This run uses the ASAP7 PDK with modified .lib files. The gates' delay, capacitance and power values were changed, so the results differ from those of the original ASAP7. The other PDK files (.lef, .gds, wire RC) are unchanged.

**config.mk**
```make
export PLATFORM = asap7
export DESIGN_NAME = parking_vagas_counter
export DESIGN_NICKNAME = d
export VERILOG_FILES = /design/src/rtl/parking_vagas_counter.sv
export SDC_FILE = /design/constraint.sdc
export NUM_CORES = 1
export LEC_CHECK = 0
export ABC_AREA = 1
export BUFFER_PORTS_ARGS = -buffer_cell BUFx4_ASAP7_75t_R
export CAP_MARGIN = 10
export CORE_MARGIN = 1
export CORE_UTILIZATION = 32
export CORNER = TC
export CTS_CLUSTER_DIAMETER = 50
export DETAILED_ROUTE_END_ITERATION = 6
export RECOVER_POWER = 50
export SETUP_SLACK_MARGIN = 30.0
export SYNTH_ARGS = -nofsm -noshare
export SYNTH_HDL_FRONTEND = slang
export SYNTH_SLANG_ARGS = --single-unit
export TC_NLDM_LIB_FILES = /design/modified/asap7sc7p5t_AO_RVT_TT_nldm_211120.lib /design/modified/asap7sc7p5t_INVBUF_RVT_TT_nldm_220122.lib /design/modified/asap7sc7p5t_OA_RVT_TT_nldm_211120.lib /design/modified/asap7sc7p5t_SIMPLE_RVT_TT_nldm_211120.lib /design/modified/asap7sc7p5t_SEQ_RVT_TT_nldm_220123.lib
```
**constraint.sdc**
```tcl
# times in ps, capacitances in fF
create_clock -name clk -period 450 [get_ports clk]
set_input_delay 22.5 -clock clk [delete_from_list [all_inputs] [get_ports clk]]
set_output_delay 22.5 -clock clk [all_outputs]
set_load 1 [all_outputs]
```
**src/rtl/parking_vagas_counter.sv**
```systemverilog
// parking_vagas_counter: free-space counter with synchronised, debounced entry/exit sensors and entry gate.
// Latency: sensor level change reaches count/flags/cancela DEBOUNCE_CYCLES+2 edges after first sampling edge.
// No backpressure: events are one-cycle pulses; rejected events (lot full/empty) leave the count untouched.
// Optional sticky error flag enabled by defining PARKING_ERRO_EN.

module parking_vagas_counter #(
  parameter int CAPACIDADE       = 9,
  parameter int DEBOUNCE_CYCLES  = 4,
  parameter int GATE_OPEN_CYCLES = 8
) (
  input  logic clk,
  input  logic reset,
  input  logic sensor_entrada,
  input  logic sensor_saida,
  input  logic limpar_erro,
  output logic b0,
  output logic b1,
  output logic b2,
  output logic b3,
  output logic lotado,
  output logic vazio,
  output logic cancela,
  output logic erro
);

  localparam int DW = $clog2(DEBOUNCE_CYCLES + 1);
  localparam int TW = $clog2(GATE_OPEN_CYCLES + 1);

  localparam logic [3:0]    CAP        = 4'(CAPACIDADE);
  localparam logic [DW-1:0] DEB_LAST   = DW'(DEBOUNCE_CYCLES - 1);
  localparam logic [TW-1:0] TIMER_LOAD = TW'(GATE_OPEN_CYCLES);

  typedef enum logic {FECHADA = 1'b0, ABERTA = 1'b1} gate_state_t;

  // Index 0 = entry loop, index 1 = exit loop.
  logic [1:0]    raw;
  logic [1:0]    sync1;
  logic [1:0]    sync2;
  logic [1:0]    deb;
  logic [1:0]    deb_prev;
  logic [1:0]    armed;
  logic [DW-1:0] deb_cnt [2];

  logic ev_ent;
  logic ev_sai;

  logic [3:0] count;
  logic [3:0] count_next;
  logic       ent_ok;
  logic       rejeitado;

  gate_state_t   state_q;
  gate_state_t   state_d;
  logic [TW-1:0] timer_q;
  logic [TW-1:0] timer_d;
  logic          cancela_d;

  assign raw = {sensor_saida, sensor_entrada};

  // Two-flop synchroniser for the asynchronous loop sensors.
  always_ff @(posedge clk) begin
    if (reset) begin
      sync1 <= '0;
      sync2 <= '0;
    end else begin
      sync1 <= raw;
      sync2 <= sync1;
    end
  end

  // Debounce: a level is accepted after DEBOUNCE_CYCLES consecutive differing samples.
  // After reset a sensor is unarmed and must first be seen low for DEBOUNCE_CYCLES samples,
  // so a vehicle parked on the loop across reset does not produce a phantom event.
  always_ff @(posedge clk) begin
    if (reset) begin
      deb   <= '0;
      armed <= '0;
      for (int i = 0; i < 2; i++) begin
        deb_cnt[i] <= '0;
      end
    end else begin
      for (int i = 0; i < 2; i++) begin
        if (!armed[i]) begin
          if (sync2[i]) begin
            deb_cnt[i] <= '0;
          end else if (deb_cnt[i] == DEB_LAST) begin
            armed[i]   <= 1'b1;
            deb_cnt[i] <= '0;
          end else begin
            deb_cnt[i] <= deb_cnt[i] + DW'(1);
          end
        end else if (sync2[i] != deb[i]) begin
          if (deb_cnt[i] == DEB_LAST) begin
            deb[i]     <= sync2[i];
            deb_cnt[i] <= '0;
          end else begin
            deb_cnt[i] <= deb_cnt[i] + DW'(1);
          end
        end else begin
          deb_cnt[i] <= '0;
        end
      end
    end
  end

  // Delayed debounced level for rising-edge detection.
  always_ff @(posedge clk) begin
    if (reset) begin
      deb_prev <= '0;
    end else begin
      deb_prev <= deb;
    end
  end

  assign ev_ent = deb[0] & ~deb_prev[0];
  assign ev_sai = deb[1] & ~deb_prev[1];

  // Event arbitration: saturating count, simultaneous entry+exit is a swap.
  always_comb begin
    count_next = count;
    ent_ok     = 1'b0;
    rejeitado  = 1'b0;
    case ({ev_ent, ev_sai})
      2'b11: begin
        ent_ok = 1'b1;
      end
      2'b10: begin
        if (count != 4'd0) begin
          count_next = count - 4'd1;
          ent_ok     = 1'b1;
        end else begin
          rejeitado = 1'b1;
        end
      end
      2'b01: begin
        if (count < CAP) begin
          count_next = count + 4'd1;
        end else begin
          rejeitado = 1'b1;
        end
      end
      default: begin
        count_next = count;
      end
    endcase
  end

  // Count register and flags, updated together so the decoder sees a coherent value.
  always_ff @(posedge clk) begin
    if (reset) begin
      count  <= CAP;
      lotado <= 1'b0;
      vazio  <= 1'b1;
    end else begin
      count  <= count_next;
      lotado <= (count_next == 4'd0);
      vazio  <= (count_next == CAP);
    end
  end

  assign b0 = count[3];
  assign b1 = count[2];
  assign b2 = count[1];
  assign b3 = count[0];

  // Gate FSM state and timer register.
  always_ff @(posedge clk) begin
    if (reset) begin
      state_q <= FECHADA;
      timer_q <= '0;
      cancela <= 1'b0;
    end else begin
      state_q <= state_d;
      timer_q <= timer_d;
      cancela <= cancela_d;
    end
  end

  // Gate FSM next state: open on accepted entry, reload while open, close when timer hits 1.
  always_comb begin
    state_d = state_q;
    timer_d = timer_q;
    case (state_q)
      FECHADA: begin
        if (ent_ok) begin
          state_d = ABERTA;
          timer_d = TIMER_LOAD;
        end
      end
      ABERTA: begin
        if (ent_ok) begin
          timer_d = TIMER_LOAD;
        end else if (timer_q == TW'(1)) begin
          state_d = FECHADA;
          timer_d = '0;
        end else begin
          timer_d = timer_q - TW'(1);
        end
      end
      default: begin
        state_d = FECHADA;
        timer_d = '0;
      end
    endcase
  end

  // Gate FSM output: registered alongside the state so cancela is glitch-free.
  always_comb begin
    cancela_d = (state_d == ABERTA);
  end

`ifdef PARKING_ERRO_EN
  // Sticky error: a rejected event sets it, limpar_erro clears it, set wins on the same edge.
  always_ff @(posedge clk) begin
    if (reset) begin
      erro <= 1'b0;
    end else if (rejeitado) begin
      erro <= 1'b1;
    end else if (limpar_erro) begin
      erro <= 1'b0;
    end
  end
`else
  logic [1:0] unused_sigs;
  assign unused_sigs = {limpar_erro, rejeitado};
  assign erro        = 1'b0;
`endif

endmodule

```
**asap7_excerpts/config.mk**
```make
# Excerpt of asap7/config.mk
# A value set with ?= is a default, which the design's own settings replace.
export DONT_USE_CELLS          = *x1p*_ASAP7* *xp*_ASAP7*
export DONT_USE_CELLS          += SDF* ICG*
export PLACE_DENSITY ?= 0.60
export MIN_ROUTING_LAYER       ?= M2
export MIN_CLK_ROUTING_LAYER   ?= M4
export MAX_ROUTING_LAYER       ?= M7
```
**asap7_excerpts/tech.lef**
```lef
# Excerpt of asap7/lef/asap7_tech_1x_201209.lef
LAYER M1
  TYPE ROUTING ;
  DIRECTION VERTICAL ;
  PITCH 0.036 ;
  WIDTH 0.018 ;
END M1
LAYER M2
  TYPE ROUTING ;
  DIRECTION HORIZONTAL ;
  WIDTH 0.018 ;
  PITCH 0.045 0.036 ;
END M2
LAYER M3
  TYPE ROUTING ;
  DIRECTION VERTICAL ;
  PITCH 0.036 ;
  WIDTH 0.018 ;
END M3
LAYER M4
  TYPE ROUTING ;
  DIRECTION HORIZONTAL ;
  PITCH 0.048 ;
  WIDTH 0.024 ;
END M4
LAYER M5
  TYPE ROUTING ;
  DIRECTION VERTICAL ;
  PITCH 0.048 ;
  WIDTH 0.024 ;
END M5
LAYER M6
  TYPE ROUTING ;
  DIRECTION HORIZONTAL ;
  PITCH 0.064 ;
  WIDTH 0.032 ;
END M6
LAYER M7
  TYPE ROUTING ;
  DIRECTION VERTICAL ;
  PITCH 0.064 ;
  WIDTH 0.032 ;
  TYPE ROUTING ;
  DIRECTION VERTICAL ;
END M7
# Excerpt of asap7/lef/asap7sc7p5t_28_R_1x_220121a.lef
SITE asap7sc7p5t
  CLASS CORE ;
  SIZE 0.054 BY 0.270 ;
END asap7sc7p5t
```
**asap7_excerpts/setRC.tcl**
```tcl
# Excerpt of asap7/setRC.tcl
# Resistance in kohm and capacitance in fF, per um of wire. Final timing uses extracted values instead.
set_layer_rc -layer M2 -resistance 4.62311E-02 -capacitance 1.84542E-01
set_layer_rc -layer M3 -resistance 3.63251E-02 -capacitance 1.53955E-01
set_layer_rc -layer M4 -resistance 2.03083E-02 -capacitance 1.89434E-01
set_layer_rc -layer M5 -resistance 1.93005E-02 -capacitance 1.71593E-01
set_layer_rc -layer M6 -resistance 1.18619E-02 -capacitance 1.76146E-01
set_layer_rc -layer M7 -resistance 1.25311E-02 -capacitance 1.47030E-01
set_wire_rc -signal -resistance 3.23151E-02 -capacitance 1.73323E-01
set_wire_rc -clock -resistance 5.13971E-02 -capacitance 1.44549E-01
```
**asap7_excerpts/modified/cells.lib**
```liberty
/* Modified .lib (not the original ASAP7 values) */
/* Excerpt of the modified library that the flow read. It holds, for a selection of cell families,
   the type with the most instances after synthesis of the first run. It also covers part of the
   worst setup path after synthesis of the first run. Delay tables are given for some arcs of that
   path, cut to the rows and columns near its slews and loads. Further tables are examples, with
   their first few index points only. All files have the units and conditions of the first.
   Everything else is left out. */
/* /design/modified/asap7sc7p5t_AO_RVT_TT_nldm_211120.lib (modified) */
library (asap7sc7p5t_AO_RVT_TT_nldm_211120) {
  delay_model : table_lookup;
  capacitive_load_unit (1,ff);
  leakage_power_unit : "1pW";
  time_unit : "1ps";
  voltage_unit : "1V";
  nom_voltage : 0.7;
  lu_table_template (delay_template_7x7_x1) {
    variable_1 : input_net_transition;
    variable_2 : total_output_net_capacitance;
  }
  cell (AO21x1_ASAP7_75t_R) {
    area : 0.08748;
    leakage_power () {
      value : 100.706;
    }
    pin (Y) {
      direction : output;
      function : "(A1 * A2) + (B)";
      timing () {
        related_pin : "A1";
        timing_sense : positive_unate;
        timing_type : combinational;
        cell_rise (delay_template_7x7_x1) {
          index_1 ("5, 10, 20");
          index_2 ("0.72, 1.44, 2.88");
          values ( \
            "28.2719, 33.8209, 43.9041", \
            "30.1505, 35.6968, 45.7708", \
            "33.6012, 39.1534, 49.2479" \
          );
        }
      }
    }
    pin (A1) {
      direction : input;
      capacitance : 0.706152;
      rise_capacitance : 0.706152;
      fall_capacitance : 0.695298;
    }
    pin (A2) {
      direction : input;
      capacitance : 0.723925;
      rise_capacitance : 0.723925;
      fall_capacitance : 0.723405;
    }
    pin (B) {
      direction : input;
      capacitance : 0.724836;
      rise_capacitance : 0.716928;
      fall_capacitance : 0.724836;
    }
  }
}
/* /design/modified/asap7sc7p5t_INVBUF_RVT_TT_nldm_220122.lib (modified) */
library (asap7sc7p5t_INVBUF_RVT_TT_nldm_211120) {
  lu_table_template (delay_template_7x7_x1) {
    variable_1 : input_net_transition;
    variable_2 : total_output_net_capacitance;
  }
  cell (BUFx12f_ASAP7_75t_R) {
    area : 0.26244;
    leakage_power () {
      value : 589.352;
    }
    pin (Y) {
      direction : output;
      function : "A";
      timing () {
        related_pin : "A";
        timing_sense : positive_unate;
        timing_type : combinational;
        cell_rise (delay_template_7x7_x1) {
          index_1 ("5, 10, 20");
          index_2 ("5.76, 11.52, 23.04");
          values ( \
            "17.9197, 20.9747, 26.2808", \
            "20.014, 23.0655, 28.3772", \
            "23.8289, 26.8658, 32.1813" \
          );
        }
      }
    }
    pin (A) {
      direction : input;
      capacitance : 2.24916;
      rise_capacitance : 2.24916;
      fall_capacitance : 2.24775;
    }
  }
  cell (INVx1_ASAP7_75t_R) {
    area : 0.04374;
    leakage_power () {
      value : 53.7167;
    }
    pin (Y) {
      direction : output;
      function : "!A";
    }
    pin (A) {
      direction : input;
      capacitance : 0.756312;
      rise_capacitance : 0.756312;
      fall_capacitance : 0.755969;
    }
  }
  cell (INVx4_ASAP7_75t_R) {
    area : 0.08748;
    pin (Y) {
      direction : output;
      function : "!A";
      timing () {
        related_pin : "A";
        timing_sense : negative_unate;
        timing_type : combinational;
        cell_rise (delay_template_7x7_x1) {
          index_1 ("40, 80, 160");
          index_2 ("2.88, 5.76, 11.52");
          values ( \
            "24.8404, 33.5428, 46.5275", \
            "33.4206, 45.3475, 63.4711", \
            "45.063, 61.7434, 86.9689" \
          );
        }
      }
    }
    pin (A) {
      direction : input;
      capacitance : 2.85047;
      rise_capacitance : 2.85004;
      fall_capacitance : 2.85047;
    }
  }
}
/* /design/modified/asap7sc7p5t_OA_RVT_TT_nldm_211120.lib (modified) */
library (asap7sc7p5t_OA_RVT_TT_nldm_211120) {
  lu_table_template (delay_template_7x7_x1) {
    variable_1 : input_net_transition;
    variable_2 : total_output_net_capacitance;
  }
  cell (OA21x2_ASAP7_75t_R) {
    area : 0.10206;
    pin (Y) {
      direction : output;
      function : "(A1 * B) + (A2 * B)";
      timing () {
        related_pin : "A2";
        timing_sense : positive_unate;
        timing_type : combinational;
        cell_fall (delay_template_7x7_x1) {
          index_1 ("5, 10");
          index_2 ("1.44, 2.88, 5.76");
          values ( \
            "29.212, 33.4596, 40.52", \
            "30.8887, 35.1501, 42.1929" \
          );
        }
      }
    }
    pin (A1) {
      direction : input;
      capacitance : 0.676714;
      rise_capacitance : 0.667517;
      fall_capacitance : 0.676714;
    }
    pin (A2) {
      direction : input;
      capacitance : 0.713567;
      rise_capacitance : 0.712387;
      fall_capacitance : 0.713567;
    }
    pin (B) {
      direction : input;
      capacitance : 0.698638;
      rise_capacitance : 0.698638;
      fall_capacitance : 0.689435;
    }
  }
  cell (OAI21x1_ASAP7_75t_R) {
    area : 0.11664;
    leakage_power () {
      value : 133.081;
    }
    pin (Y) {
      direction : output;
      function : "(!A1 * !A2) + (!B)";
    }
    pin (A1) {
      direction : input;
      capacitance : 1.35713;
      rise_capacitance : 1.35713;
      fall_capacitance : 1.3384;
    }
    pin (A2) {
      direction : input;
      capacitance : 1.16205;
      rise_capacitance : 1.16205;
      fall_capacitance : 1.16195;
    }
    pin (B) {
      direction : input;
      capacitance : 1.52584;
      rise_capacitance : 1.52323;
      fall_capacitance : 1.52584;
    }
  }
}
/* /design/modified/asap7sc7p5t_SIMPLE_RVT_TT_nldm_211120.lib (modified) */
library (asap7sc7p5t_SIMPLE_RVT_TT_nldm_211120) {
  lu_table_template (delay_template_7x7_x1) {
    variable_1 : input_net_transition;
    variable_2 : total_output_net_capacitance;
  }
  power_lut_template (power_template_7x7_x1) {
    variable_1 : input_transition_time;
    variable_2 : total_output_net_capacitance;
  }
  cell (AND2x2_ASAP7_75t_R) {
    area : 0.08748;
    leakage_power () {
      value : 71.8973;
    }
    pin (Y) {
      direction : output;
      function : "(A * B)";
      internal_power () {
        related_pin : "B";
        rise_power (power_template_7x7_x1) {
          index_1 ("5, 10, 20");
          index_2 ("1.44, 2.88");
          values ( \
            "0.168093, 0.175703", \
            "0.164846, 0.172373", \
            "0.158998, 0.163366" \
          );
        }
      }
    }
    pin (A) {
      direction : input;
      capacitance : 0.517159;
      rise_capacitance : 0.517159;
      fall_capacitance : 0.50301;
    }
    pin (B) {
      direction : input;
      capacitance : 0.563165;
      rise_capacitance : 0.562847;
      fall_capacitance : 0.563165;
    }
  }
  cell (AND4x2_ASAP7_75t_R) {
    area : 0.11664;
    pin (Y) {
      direction : output;
      function : "(A * B * C * D)";
      timing () {
        related_pin : "A";
        timing_sense : positive_unate;
        timing_type : combinational;
        cell_rise (delay_template_7x7_x1) {
          index_1 ("10, 20, 40");
          index_2 ("1.44, 2.88");
          values ( \
            "30.7451, 35.0758", \
            "33.0707, 37.3902", \
            "38.4256, 42.7062" \
          );
        }
      }
    }
    pin (A) {
      direction : input;
      capacitance : 0.635689;
      rise_capacitance : 0.634653;
      fall_capacitance : 0.635689;
    }
    pin (B) {
      direction : input;
      capacitance : 0.589736;
      rise_capacitance : 0.589736;
      fall_capacitance : 0.578038;
    }
    pin (C) {
      direction : input;
      capacitance : 0.587091;
      rise_capacitance : 0.587091;
      fall_capacitance : 0.573984;
    }
    pin (D) {
      direction : input;
      capacitance : 0.605423;
      rise_capacitance : 0.605423;
      fall_capacitance : 0.591847;
    }
  }
  cell (NAND2x1_ASAP7_75t_R) {
    area : 0.08748;
    leakage_power () {
      value : 81.1996;
    }
    pin (Y) {
      direction : output;
      function : "(!A) + (!B)";
      timing () {
        related_pin : "B";
        timing_sense : negative_unate;
        timing_type : combinational;
        cell_fall (delay_template_7x7_x1) {
          index_1 ("10, 20, 40, 80");
          index_2 ("0.72, 1.44, 2.88");
          values ( \
            "9.28385, 11.7129, 16.4325", \
            "11.646, 14.944, 20.2301", \
            "14.7102, 19.2651, 26.4105", \
            "18.2185, 24.3822, 34.2233" \
          );
        }
      }
      internal_power () {
        related_pin : "B";
        rise_power (power_template_7x7_x1) {
          index_1 ("5, 10");
          index_2 ("0.72, 1.44, 2.88");
          values ( \
            "0.285026, 0.296364, 0.305547", \
            "0.273812, 0.282696, 0.292971" \
          );
        }
      }
    }
    pin (A) {
      direction : input;
      capacitance : 1.42586;
      rise_capacitance : 1.42586;
      fall_capacitance : 1.37372;
    }
    pin (B) {
      direction : input;
      capacitance : 1.42608;
      rise_capacitance : 1.42393;
      fall_capacitance : 1.42608;
    }
  }
  cell (NOR2x1_ASAP7_75t_R) {
    area : 0.08748;
    leakage_power () {
      value : 47.5964;
    }
    pin (Y) {
      direction : output;
      function : "(!A * !B)";
    }
    pin (A) {
      direction : input;
      capacitance : 1.1015;
      rise_capacitance : 1.06012;
      fall_capacitance : 1.1015;
    }
    pin (B) {
      direction : input;
      capacitance : 1.1189;
      rise_capacitance : 1.1189;
      fall_capacitance : 1.11618;
    }
  }
  cell (NOR2x2_ASAP7_75t_R) {
    area : 0.1458;
    pin (Y) {
      direction : output;
      function : "(!A * !B)";
      timing () {
        related_pin : "B";
        timing_sense : negative_unate;
        timing_type : combinational;
        cell_rise (delay_template_7x7_x1) {
          index_1 ("10, 20, 40, 80");
          index_2 ("1.44, 2.88, 5.76");
          values ( \
            "15.6277, 20.34, 29.4664", \
            "19.6366, 25.2958, 34.4246", \
            "24.9999, 32.3832, 44.1594", \
            "31.776, 41.9196, 57.9367" \
          );
        }
      }
    }
    pin (A) {
      direction : input;
      capacitance : 2.12387;
      rise_capacitance : 2.0489;
      fall_capacitance : 2.12387;
    }
    pin (B) {
      direction : input;
      capacitance : 2.25591;
      rise_capacitance : 2.25591;
      fall_capacitance : 2.24787;
    }
  }
  cell (OR3x1_ASAP7_75t_R) {
    area : 0.08748;
    leakage_power () {
      value : 100.762;
    }
    pin (Y) {
      direction : output;
      function : "(A) + (B) + (C)";
      timing () {
        related_pin : "A";
        timing_sense : positive_unate;
        timing_type : combinational;
        cell_rise (delay_template_7x7_x1) {
          index_1 ("5, 10, 20");
          index_2 ("0.72, 1.44");
          values ( \
            "22.2188, 27.3295", \
            "25.0173, 30.1183", \
            "29.8185, 34.9319" \
          );
        }
      }
    }
    pin (A) {
      direction : input;
      capacitance : 0.680235;
      rise_capacitance : 0.680235;
      fall_capacitance : 0.677824;
    }
    pin (B) {
      direction : input;
      capacitance : 0.636021;
      rise_capacitance : 0.623004;
      fall_capacitance : 0.636021;
    }
    pin (C) {
      direction : input;
      capacitance : 0.63635;
      rise_capacitance : 0.622119;
      fall_capacitance : 0.63635;
    }
  }
  cell (TIELOx1_ASAP7_75t_R) {
    area : 0.04374;
    leakage_power () {
      value : 0.827795;
    }
    pin (L) {
      direction : output;
      function : "0";
    }
  }
  cell (XOR2x2_ASAP7_75t_R) {
    area : 0.16038;
    leakage_power () {
      value : 131.612;
    }
    pin (Y) {
      direction : output;
      function : "(A * !B) + (!A * B)";
      timing () {
        related_pin : "A";
        timing_sense : positive_unate;
        timing_type : combinational;
        when : "!B";
        cell_rise (delay_template_7x7_x1) {
          index_1 ("5, 10");
          index_2 ("1.44, 2.88");
          values ( \
            "32.7002, 38.246", \
            "34.4126, 39.9547" \
          );
        }
      }
    }
    pin (A) {
      direction : input;
      capacitance : 1.28917;
      rise_capacitance : 1.17481;
      fall_capacitance : 1.28917;
    }
    pin (B) {
      direction : input;
      capacitance : 1.36084;
      rise_capacitance : 1.36084;
      fall_capacitance : 1.35007;
    }
  }
}
/* /design/modified/asap7sc7p5t_SEQ_RVT_TT_nldm_220123.lib (modified) */
library (asap7sc7p5t_SEQ_RVT_TT_nldm_220123) {
  lu_table_template (delay_template_7x7) {
    variable_1 : input_net_transition;
    variable_2 : total_output_net_capacitance;
  }
  power_lut_template (passive_power_template_7x1) {
    variable_1 : input_transition_time;
  }
  cell (DFFHQNx1_ASAP7_75t_R) {
    area : 0.2916;
    leakage_power () {
      value : 234.332;
    }
    pin (QN) {
      direction : output;
      function : "IQN";
      timing () {
        related_pin : "CLK";
        timing_sense : non_unate;
        timing_type : rising_edge;
        cell_fall (delay_template_7x7) {
          index_1 ("5, 10");
          index_2 ("5.76, 11.52");
          values ( \
            "94.9237, 122.364", \
            "97.236, 124.669" \
          );
        }
      }
    }
    pin (CLK) {
      direction : input;
      capacitance : 0.68362;
      rise_capacitance : 0.683232;
      fall_capacitance : 0.68362;
      internal_power () {
        when : "(!D * !QN)";
        fall_power (passive_power_template_7x1) {
          index_1 ("5, 10");
          values ( \
            "0.935354, 0.92976" \
          );
        }
      }
    }
    pin (D) {
      direction : input;
      capacitance : 0.804704;
      rise_capacitance : 0.804704;
      fall_capacitance : 0.800217;
    }
    ff (IQN,IQNN) {
      clocked_on : "CLK";
      next_state : "!D";
    }
  }
}
```
Results with the modified .lib:
Use of the excerpt's cells after synthesis of the first run
cells by type
  cell              count  area of all instances (um^2)
  DFFHQNx1          27     7.873
  NAND2x1           19     1.662
  AND2x2            18     1.575
  INVx1             14     0.612
  OAI21x1           7      0.816
  NOR2x1            7      0.612
  OA21x2            6      0.612
  AO21x1            5      0.437
  INVx4             4      0.350
  BUFx12f           3      0.787
  NOR2x2            3      0.437
  OR3x1             3      0.262
  XOR2x2            2      0.321
  AND4x2            1      0.117
  TIELOx1           1      0.044
  other types (13)  32     3.237
  total             152    19.756

Worst setup path after synthesis of the first run, arc by arc
OpenSTA, ideal clock, no wires.

start of the path
  path type = register to register
  launch clock arrival = 0.0 ps

arcs
  cell      arc        edges         input transition (ps)  load capacitance (fF)  arc delay (ps)
  DFFHQNx1  CLK to QN  rise to fall  0.0                    6.20                   94.7
  INVx4     A to Y     fall to rise  74.3                   3.16                   33.3
  NAND2x1   B to Y     rise to fall  38.8                   2.62                   24.8
  AND2x2    B to Y     fall to fall  29.8                   1.07                   24.3
  AND2x4    A to Y     fall to fall  8.4                    3.57                   19.3
  OA21x2    A2 to Y    fall to fall  10.0                   3.41                   36.4
  NOR2x2    B to Y     fall to rise  22.0                   2.06                   22.7
  AND4x2    A to Y     rise to rise  27.1                   0.80                   33.1

at the end point
  arrival time = 288.6 ps
  data required time = 422.8 ps
  setup slack = 134.2 ps

Results with the modified .lib:
==> impl_metrics.csv, run 1 <==
group,metric,value,unit
status,outcome,"completed",
timing,period_share,0.7944,
power_and_ir_drop,sequentialPowerShare,0.688,
die,rows,28,
setup_path,cp.arrival,415,ps
clock_tree,cts_buffer_depth,2,
cells_and_area,area_delta_synth_final,12.91,%
cells_and_area,multiInputGateArea,9.535,um2
synth,synthCells,152,
synth,ys_types,28,
setup_path,cp_cell_sequence,"NOR2x2 > OR2x2 > NAND2x1 > AND3x2 > NAND2x1 > OAI21x1",
synth,synthesis.area,19.76,um2
setup_path,end_kind,"flip-flop",
cells_and_area,insertedDiodeCount,0,
detailed_routing,wl_m4,15,um
synth,netlist_top_cells_count,"DFFHQNx1 (27), NAND2x1 (19), AND2x2 (18)",
power_and_ir_drop,leakagePower,0.01814,uW
timing,maxSlewViolCount,0,
setup_path,cpMaxStageDelayCell,"DFFHQNx1",
clock_tree,cts_hold_buf,7,
timing,hold_viol,0,
timing,worst_pin_slew,186.2,ps
clock_tree,cts_root_buffer,"BUFx2",
power_and_ir_drop,sw_frac_of_total,0.2075,
detailed_routing,drtAntennaViolNets,0,
detailed_routing,top_layer_used,"M5",
detailed_routing,drt_iter0_drc,11,
power_and_ir_drop,peakVddDrop,0.002061,V
timing,finClkSkew,9.568,ps
min_path,min_path_type,"input pin to flip-flop",
setup_path,critPathTopFamily,"simple AND/OR/NAND/NOR gates",
clock_tree,numClockSinks,27,
place,dp.final_hpwl,209,um
synth,synth_top_area_frac,0.3985,
detailed_routing,drt-m2-wl,118,um
power_and_ir_drop,pwr-share-clk,0.245,
detailed_routing,routed_wl,266,um
place,gp_congestion,0.4894,
cells_and_area,num-fill-cells,295,
clock_tree,h-tree-depth,1,
clock_tree,cts_tree,"done",
die,design.die.area,97.16,um2
cells_and_area,final_util,0.3768,
synth,ys.flop_type,"DFFHQNx1",
setup_path,critPathMaxFanout,6,
detailed_routing,wl_per_cell,1.182,um
setup_path,cp.buffers_inverters,0,
synth,avgSynthCellArea,0.1300,um2
detailed_routing,via_count,1146,
synth,synth.most_common_cell,"DFFHQNx1",
synth,synth.ff_latch_count,27,
power_and_ir_drop,cellPowerDensity,7871,mW/mm2
die,coreArea,59.19,um2
global_route,grt_max_degree,17,
clock_tree,postCtsSetupBuffers,0,
clock_tree,worstSkewPairLatency,71,ps
power_and_ir_drop,p_comb_frac,0.067,
die,die_w,9.857,um
detailed_routing,viasPerCell,5.093,
detailed_routing,wl_m3,128,um
setup_path,crit_top_cell,"NAND2x1",
clock_tree,numCtsBuffers,3,
synth,synth_area_leaders,"DFFHQNx1 (40%), NAND2x1 (8.4%), AND2x2 (8.0%)",
timing,relSlewSlack,0.4180,
synth,yosysWarnings,1,
timing,rsz0062_at_grt,"no",
global_route,grt-ovfl-total,0,
die,io_pins,13,
power_and_ir_drop,power_switching,36.43,uW
setup_path,start_kind,"flip-flop",
die,die_h,9.857,um
timing,max_freq,2797,MHz
place,port_buffers,10,
global_route,grt_pass1_wl,465,um
synth,async_reset_ff_frac,0,
clock_tree,ctsResizeCount,0,
detailed_routing,drt-pass1-iter-count,2,
timing,setup_tns,0,ps
synth,yosysTopAreaCell,"DFFHQNx1",
detailed_routing,drc,0,
timing,setup_violations,0,
cells_and_area,final_net_count,175,
synth,ys_seq_area_frac,0.3985,
timing,period_minus_slack,357.5,ps
setup_path,critical_path_class,"flip-flop to flip-flop",
die,start_util,0.3337,
clock_tree,clk_pin_slew_worst_paths,77,ps
cells_and_area,regArea,7.873,um2
setup_path,required,508,ps
setup_path,slowest_delay,137,ps
global_route,grt_pass1_vias,1120,
cells_and_area,drive_gt1_frac,0.4083,
power_and_ir_drop,p_int,139.1,uW
timing,whs,19.50,ps
flow_run,maxCapViolations,0,
synth,synth_nets,157,
global_route,grt.total_usage,0.03574,
-- cell usage in the layout, fill, tap and decap left out, drive strengths merged, types with 2 or more instances in the layout --
cell | synthesis | final
NAND2 | 19 | 19
AOI21 | 2 | 2
OR3 | 3 | 3
NOR2 | 10 | 10
XOR2 | 2 | 2
INV | 22 | 23
BUF | 6 | 22
DFFHQN | 27 | 27
OAI21 | 7 | 7
AND2 | 21 | 21
AND3 | 15 | 15
OA21 | 6 | 6
AO21 | 5 | 5
-- worst paths after layout --
path	from	end	slack [ps]	cells past startpoint
worst min-delay path	reset	lotado	19	5
worst min register to register	sync1[0]	sync2[0]	70	1
worst max-delay path	count[1]	vazio	93	6
worst max register to register	count[1]	vazio	93	6
-- flip-flops by register name, summed over array words and instances, names as in the netlist --
register and flops:
armed 2, count 4, deb 2, deb_cnt 6, deb_prev 2, lotado 1
state_q 1, sync1 2, sync2 2, timer_q 4, vazio 1
-- metrics by stage --
step	cell area (um2)	total power [uW]	instances	worst slack [ps]
2_1_floorplan	19.76	135.2	152	134.2
3_3_place_gp	21.33	135.5	212	104.3
3_5_place_dp	21.33	135.7	212	102.0
4_1_cts	22.16	176.1	223	92.24
5_1_grt	22.31	179.4	225	81.90
6_report	22.31	175.6	225	92.51
-- cell type report --
class	count	area share
Clock inverter	1	0.004575
Tie cell	1	0.001961
Timing Repair Buffer	19	0.07516
Inverter	22	0.05490
Tap cell	56	0.07320
Sequential cell	27	0.3529
Multi-Input combinational cell	96	0.4275
Clock buffer	3	0.009804
-- power by group through the flow --
stage          registers (uW)  clock network, uW  logic [uW]
2_1_floorplan             126                  0        9.68
3_3_place_gp              126                  0        9.83
3_5_place_dp              126                  0        10.0
4_1_cts                   121               43.8        11.4
5_1_grt                   121               46.0        12.3
6_report                  121               43.0        11.7
-- worst min-delay path, cell delays in order --
cell    delay, ps
BUFx2          15
BUFx2          19
BUFx4          29
NOR2x2         21
AND4x2         21
-- metal layers --
metal,up-vias,GRT usage
M1,504,-
M2,598,0.08218
M3,37,0.07170
M4,7,0.01082
M5,0,0.007806
M6,0,0
M7,-,0
-- kinds of logic after synthesis --
logic type,count (synthesis),synth area share
other,1,0.002214
AND/OR/NAND/NOR,71,0.3387
flip-flops,27,0.3985
XOR/XNOR,3,0.02435
AO/OA/AOI/OAI,22,0.1196
buffers and inverters,28,0.1166
Power figures use the tool's default switching activity.
==> run 2, diff against run 1 <==
--- a/config.mk
+++ b/config.mk
@@ -5,7 +5,7 @@
 export SDC_FILE = /design/constraint.sdc
 export NUM_CORES = 1
 export LEC_CHECK = 0
-export ABC_AREA = 1
+export ABC_AREA = 0
 export BUFFER_PORTS_ARGS = -buffer_cell BUFx4_ASAP7_75t_R
 export CAP_MARGIN = 10
 export CORE_MARGIN = 1
==> constraint.sdc (replaced) <==
# times in ps, capacitances in fF
create_clock -name clk -period 330 [get_ports clk]
set_input_delay 16.5 -clock clk [delete_from_list [all_inputs] [get_ports clk]]
set_output_delay 16.5 -clock clk [all_outputs]
set_load 1 [all_outputs]
Results with the modified .lib:
==> impl_metrics.csv, run 2 <==
group,metric,value,unit
status,outcome,"completed",
clock_tree,cts_buffer_depth,2,
timing,maxSlewViolCount,0,
die,coreArea,58.79,um2
cells_and_area,area_delta_synth_final,23.50,%
setup_path,worst_r2r_path_depth,5,
clock_tree,numClockSinks,27,
clock_tree,h-tree-depth,1,
timing,relSlewSlack,0.7727,
synth,synth.most_common_cell,"DFFHQNx1",
setup_path,regToRegEndpoint,"count[2]",
setup_path,cp.arrival,381,ps
cells_and_area,drive_gt1_frac,0.5459,
detailed_routing,drtAntennaViolNets,0,
min_path,min_to,"count[1]",
timing,period_share,0.9895,
min_path,min_path_type,"input pin to flip-flop",
cells_and_area,final_util,0.4132,
clock_tree,cts_tree,"done",
timing,rsz0062_at_grt,"yes",
timing,finClkSkew,8.837,ps
clock_tree,cts_root_buffer,"BUFx2",
setup_path,cpMaxStageDelayCell,"DFFHQNx1",
synth,synth.ff_latch_count,27,
place,dp_slack,8.429,ps
detailed_routing,top_layer_used,"M5",
synth,synth_area_leaders,"DFFHQNx1 (40%), AND2x2 (7.6%), OA21x2 (7.3%)",
detailed_routing,drt_iter0_drc,14,
synth,async_reset_ff_frac,0,
cells_and_area,largest_reg_flops,6,
power_and_ir_drop,peakVddDrop,0.002178,V
synth,ys_types,33,
timing,hold_viol,0,
setup_path,end_kind,"flip-flop",
setup_path,critPathMaxFanout,4,
place,gp_congestion,0.5099,
clock_tree,clk_pin_slew_worst_paths,70,ps
clock_tree,numCtsBuffers,3,
timing,period_minus_slack,326.5,ps
synth,synthesis.area,19.67,um2
synth,ys_seq_area_frac,0.4003,
die,die_h,9.839,um
setup_path,critical_path_class,"flip-flop to flip-flop",
setup_path,r2r_start,"deb_prev[0]",
synth,ys.flop_type,"DFFHQNx1",
detailed_routing,wl_m3,179,um
detailed_routing,via_count,1374,
synth,synth_top_area_frac,0.4003,
synth,synth_nets,153,
cells_and_area,insertedDiodeCount,0,
global_route,grt_max_degree,15,
synth,netlist_top_cells_count,"DFFHQNx1 (27), AND2x2 (17), INVx1 (16)",
min_path,min-delay-start,"reset",
synth,synthCells,148,
die,rows,28,
cells_and_area,top_register,"deb_cnt",
place,dpl-instance-area,22.54,um2
cells_and_area,layout_commonest_cell,"DFFHQNx1",
detailed_routing,wl_m4,17,um
cells_and_area,final_net_count,191,
setup_path,r2r_slack,3,ps
timing,worst_slack,3.476,ps
global_route,grt.total_usage,0.04122,
power_and_ir_drop,finalPower,236.5,uW
synth,yosysWarnings,1,
detailed_routing,drt-m2-wl,126,um
die,die_w,9.839,um
global_route,grt-ovfl-total,0,
detailed_routing,routed_wl,333,um
setup_path,required,385,ps
place,dp.final_hpwl,236.8,um
power_and_ir_drop,cellPowerDensity,9736,mW/mm2
global_route,grt_pass1_vias,1287,
detailed_routing,wl_per_cell,1.382,um
cells_and_area,layout_common_cells,"DFFHQNx1 (26), BUFx3 (20), AND2x2 (17)",
die,design.die.area,96.81,um2
timing,setup_violations,0,
place,port_buffers,10,
flow_run,maxCapViolations,0,
cells_and_area,layoutNonFillerInstCount,241,
min_path,min_path_cells,4,
cells_and_area,stdcell_area,24.29,um2
detailed_routing,drc,0,
global_route,grt_pass1_wl,532,um
cells_and_area,reg_top3,"deb_cnt: 6 flops, count: 4 flops, timer_q: 4 flops",
synth,yosysTopAreaCell,"DFFHQNx1",
detailed_routing,viasPerCell,5.701,
detailed_routing,drt-pass1-iter-count,4,
place,dp_cells,220,
setup_path,start_kind,"flip-flop",
setup_path,cp_cell_sequence,"INVx1 > AO211x2 > AND2x2 > AO221x1 > OA21x2",
die,start_util,0.3346,
power_and_ir_drop,leakagePower,0.02215,uW
die,io_pins,13,
clock_tree,worstSkewPairLatency,69,ps
timing,max_freq,3063,MHz
setup_path,slowest_delay,101,ps
timing,worst_pin_slew,72.72,ps
synth,avgSynthCellArea,0.1329,um2
[run 2: worst max-delay path, delay by kind of cell (launching register included)]
| family | cells | cell delay, ps |
|---|---|---|
| DFF | 1 | 101 |
| and+or+nand+nor | 1 | 26 |
| buffers and inverters | 1 | 42 |
| AOI/OAI and AO/OA | 3 | 144 |
[run 2: cell families (layout without fill, tap and decap cells)]
| kind of cell | count (synthesis) | in the layout | synth area share |
|---|---|---|---|
| xor gates and xnor gates | 3 | 3 | 0.02446 |
| other | 1 | 1 | 0.002224 |
| buffers and inverters | 29 | 66 | 0.1149 |
| adders and majority gates | 1 | 1 | 0.006672 |
| AOI/OAI and AO/OA | 38 | 38 | 0.2268 |
| and+or+nand+nor | 49 | 49 | 0.2246 |
| DFF | 27 | 27 | 0.4003 |
[run 2: timing repair]
item                       CTS  global route
hold buffers                 8             0
hold endpoints to repair    11             0
setup buffers                2             7
setup endpoints to repair    7            12
resized for setup            4             3
pin swaps                    4             0
[run 2: final cells by class]
class,instances,area [um2]
flip-flops and latches,27,7.888
clock inverters,1,0.04374
inverters,20,1.094
fillers,281,34.50
multi-input cells,91,9.506
clock buffers,3,0.2187
well taps,56,1.633
repair buffers,42,3.864
tie cells,1,0.04374
[run 2: worst max-delay path by stage]
stage	startpoint	slack, ps	end
global placement	deb[0]	11	count[0]
floorplan	deb_prev[1]	-7	lotado
detailed placement	deb[1]	8	count[2]
global route	deb_prev[0]	-9	count[2]
finish	deb_prev[0]	3	count[2]
CTS	deb[0]	4	count[0]
[run 2: per-layer routing]
| layer | vias up | global-route usage |
|---|---|---|
| M7 | - | 0 |
| M6 | 0 | 0 |
| M5 | 0 | 0.01474 |
| M4 | 10 | 0.01082 |
| M3 | 51 | 0.09193 |
| M2 | 745 | 0.08096 |
| M1 | 568 | - |
[run 2: metrics by stage]
stage / hold slack [ps] / TNS [ps]
after global routing: 2.825 / -15.27
after CTS: 5.101 / 0
final: 6.126 / 0
after detailed placement: 47.25 / 0
after floorplan: 18.55 / -9.004
after global placement: 47.16 / 0
[run 2: power by group]
part           switching, uW  total, uW  internal (uW)  leakage, uW
Sequential              3.62        167            163      0.00612
Clock                   37.3       52.6           15.4     0.000174
Combinational           6.17       17.3           11.1       0.0159
Total                   47.1        236            189       0.0222
==> run 3, diff against run 2 <==
--- a/config.mk
+++ b/config.mk
@@ -13,6 +13,7 @@
 export CORNER = TC
 export CTS_CLUSTER_DIAMETER = 50
 export DETAILED_ROUTE_END_ITERATION = 6
+export MAX_ROUTING_LAYER = M5
 export RECOVER_POWER = 50
 export SETUP_SLACK_MARGIN = 30.0
 export SYNTH_ARGS = -nofsm -noshare
==> constraint.sdc (replaced) <==
# times in ps, capacitances in fF
create_clock -name clk -period 340 [get_ports clk]
set_input_delay 17 -clock clk [delete_from_list [all_inputs] [get_ports clk]]
set_output_delay 17 -clock clk [all_outputs]
set_load 1 [all_outputs]
Results with the modified .lib:
==> impl_metrics.csv, run 3 (synthesis gave the netlist of run 2 again) <==
group,metric,value,unit
timing,max_freq,3017,MHz
timing,worst_pin_slew,149.5,ps
power_and_ir_drop,sw_frac_of_total,0.2089,
cells_and_area,final_util,0.4060,
detailed_routing,drtAntennaViolNets,0,
detailed_routing,drt-m2-wl,120,um
global_route,grt_pass1_wl,531,um
cells_and_area,multiInputGateArea,9.608,um2
cells_and_area,final_net_count,186,
status,outcome,"completed",
power_and_ir_drop,power_switching,49.36,uW
clock_tree,cts_tree,"done",
global_route,grt_pass1_vias,1281,
timing,rsz0062_at_grt,"yes",
cells_and_area,insertedDiodeCount,0,
setup_path,cpMaxStageDelayCell,"DFFHQNx1",
power_and_ir_drop,peakVddDrop,0.002293,V
die,design.die.area,96.81,um2
place,gp_congestion,0.5677,
cells_and_area,top_register,"deb_cnt",
setup_path,start_kind,"flip-flop",
clock_tree,worstSkewPairLatency,71,ps
detailed_routing,drt-pass1-iter-count,3,
setup_path,cp_cell_sequence,"INVx1 > AO211x2 > AND2x2 > AO221x1 > OA21x2",
cells_and_area,reg_top3,"deb_cnt: 6 flops, count: 4 flops, timer_q: 4 flops",
clock_tree,numCtsBuffers,3,
die,die_w,9.839,um
clock_tree,h-tree-depth,1,
timing,period_minus_slack,331.4,ps
place,dp.final_hpwl,233.3,um
clock_tree,clk_pin_slew_worst_paths,75,ps
cells_and_area,drive_gt1_frac,0.5333,
setup_path,cp.buffers_inverters,1,
power_and_ir_drop,leakagePower,0.02123,uW
detailed_routing,drt_iter0_drc,29,
cells_and_area,regArea,7.902,um2
cells_and_area,num-fill-cells,301,
clock_tree,numClockSinks,27,
timing,hold_viol,0,
global_route,grt_max_degree,17,
clock_tree,cts_root_buffer,"BUFx2",
place,port_buffers,10,
setup_path,slowest_delay,104,ps
die,die_h,9.839,um
cells_and_area,area_delta_synth_final,21.35,%
power_and_ir_drop,pwr-share-clk,0.244,
die,io_pins,13,
timing,whs,3.179,ps
setup_path,end_kind,"flip-flop",
die,rows,28,
detailed_routing,wl_m4,13,um
setup_path,cp.arrival,386,ps
place,dpl-instance-area,22.31,um2
die,coreArea,58.79,um2
detailed_routing,wl_per_cell,1.326,um
detailed_routing,via_count,1315,
global_route,grt.total_usage,0.05444,
setup_path,critical_path_class,"flip-flop to flip-flop",
timing,period_share,0.9748,
timing,setup_violations,0,
timing,worst_slack,8.582,ps
flow_run,maxCapViolations,0,
cells_and_area,layout_commonest_cell,"DFFHQNx1",
setup_path,required,395,ps
power_and_ir_drop,p_comb_frac,0.071,
min_path,min_path_type,"input pin to flip-flop",
cells_and_area,layout_common_cells,"DFFHQNx1 (25), AND2x2 (17), BUFx3 (17)",
setup_path,critPathTopFamily,"compound AO/OA/AOI/OAI gates",
timing,relSlewSlack,0.5327,
cells_and_area,stdcell_area,23.87,um2
timing,finClkSkew,7.886,ps
place,dp_slack,4.019,ps
setup_path,critPathMaxFanout,4,
detailed_routing,viasPerCell,5.572,
timing,setup_tns,0,ps
timing,maxSlewViolCount,0,
detailed_routing,wl_m3,170,um
detailed_routing,drc,0,
clock_tree,cts_buffer_depth,2,
power_and_ir_drop,p_int,186.8,uW
power_and_ir_drop,sequentialPowerShare,0.685,
power_and_ir_drop,cellPowerDensity,9897,mW/mm2
cells_and_area,largest_reg_flops,6,
detailed_routing,routed_wl,313,um
die,start_util,0.3346,
global_route,grt-ovfl-total,0,
==> run 3: cell count changes in the layout (fill, tap and decap cells not counted), sizes merged <==
| cell | delta |
|---|---|
| BUF | -5 |
==> run 3: final timing paths <==
path,slack [ps],depth (start not counted),to,from
worst min-delay path,3,3,count[0],reset
worst max-delay path,9,5,count[2],deb_prev[0]
worst min register to register,71,1,sync2[0],sync1[0]
worst max register to register,9,5,count[2],deb_prev[0]
==> run 3: layout make-up <==
cell class                      instances  share of cell area
Tap cell                               56             0.06842
Sequential cell                        27              0.3311
Multi-Input combinational cell         91              0.4026
Tie cell                                1            0.001833
Timing Repair Buffer                   37              0.1387
Clock buffer                            3            0.009163
Clock inverter                          1            0.004276
Inverter                               20             0.04398
==> run 3: repair_timing <==
| item | 4_1_cts | 5_1_grt |
|---|---|---|
| endpoints found under the hold margin | 11 | 0 |
| pin swaps | 6 | 7 |
| setup buffers | 6 | 0 |
| endpoints found under the setup margin | 7 | 7 |
| resized for setup | 3 | 3 |
| hold buffers | 8 | 0 |
==> run 3: per-stage QoR <==
stage	instances	total power (uW)
floorplan	148	180.8
global placement	218	182.5
detailed placement	218	182.8
CTS	236	238.0
global route	236	240.7
finish	236	236.2
==> run 3: tightest hold or removal path: stages <==
cell   delay, ps
BUFx2         17
BUFx4         31
OR2x2         40
==> run 3: per-layer routing <==
layer	vias up	part of all wire	GRT usage
M3	39	0.54	0.09321
M5	0	0.026	0.01648
M7	-	0	-
M6	0	0	-
M2	708	0.38	0.07960
M4	10	0.042	0.01248
M1	558	-	-
==> run 3: power by group through the flow <==
stage | Combinational (uW) | Clock (uW) | Sequential [uW]
finish | 16.7 | 57.7 | 162
global route | 17.5 | 61.0 | 162
CTS | 16.9 | 59.3 | 162
detailed placement | 14.6 | 0 | 168
global placement | 14.3 | 0 | 168
floorplan | 12.9 | 0 | 168
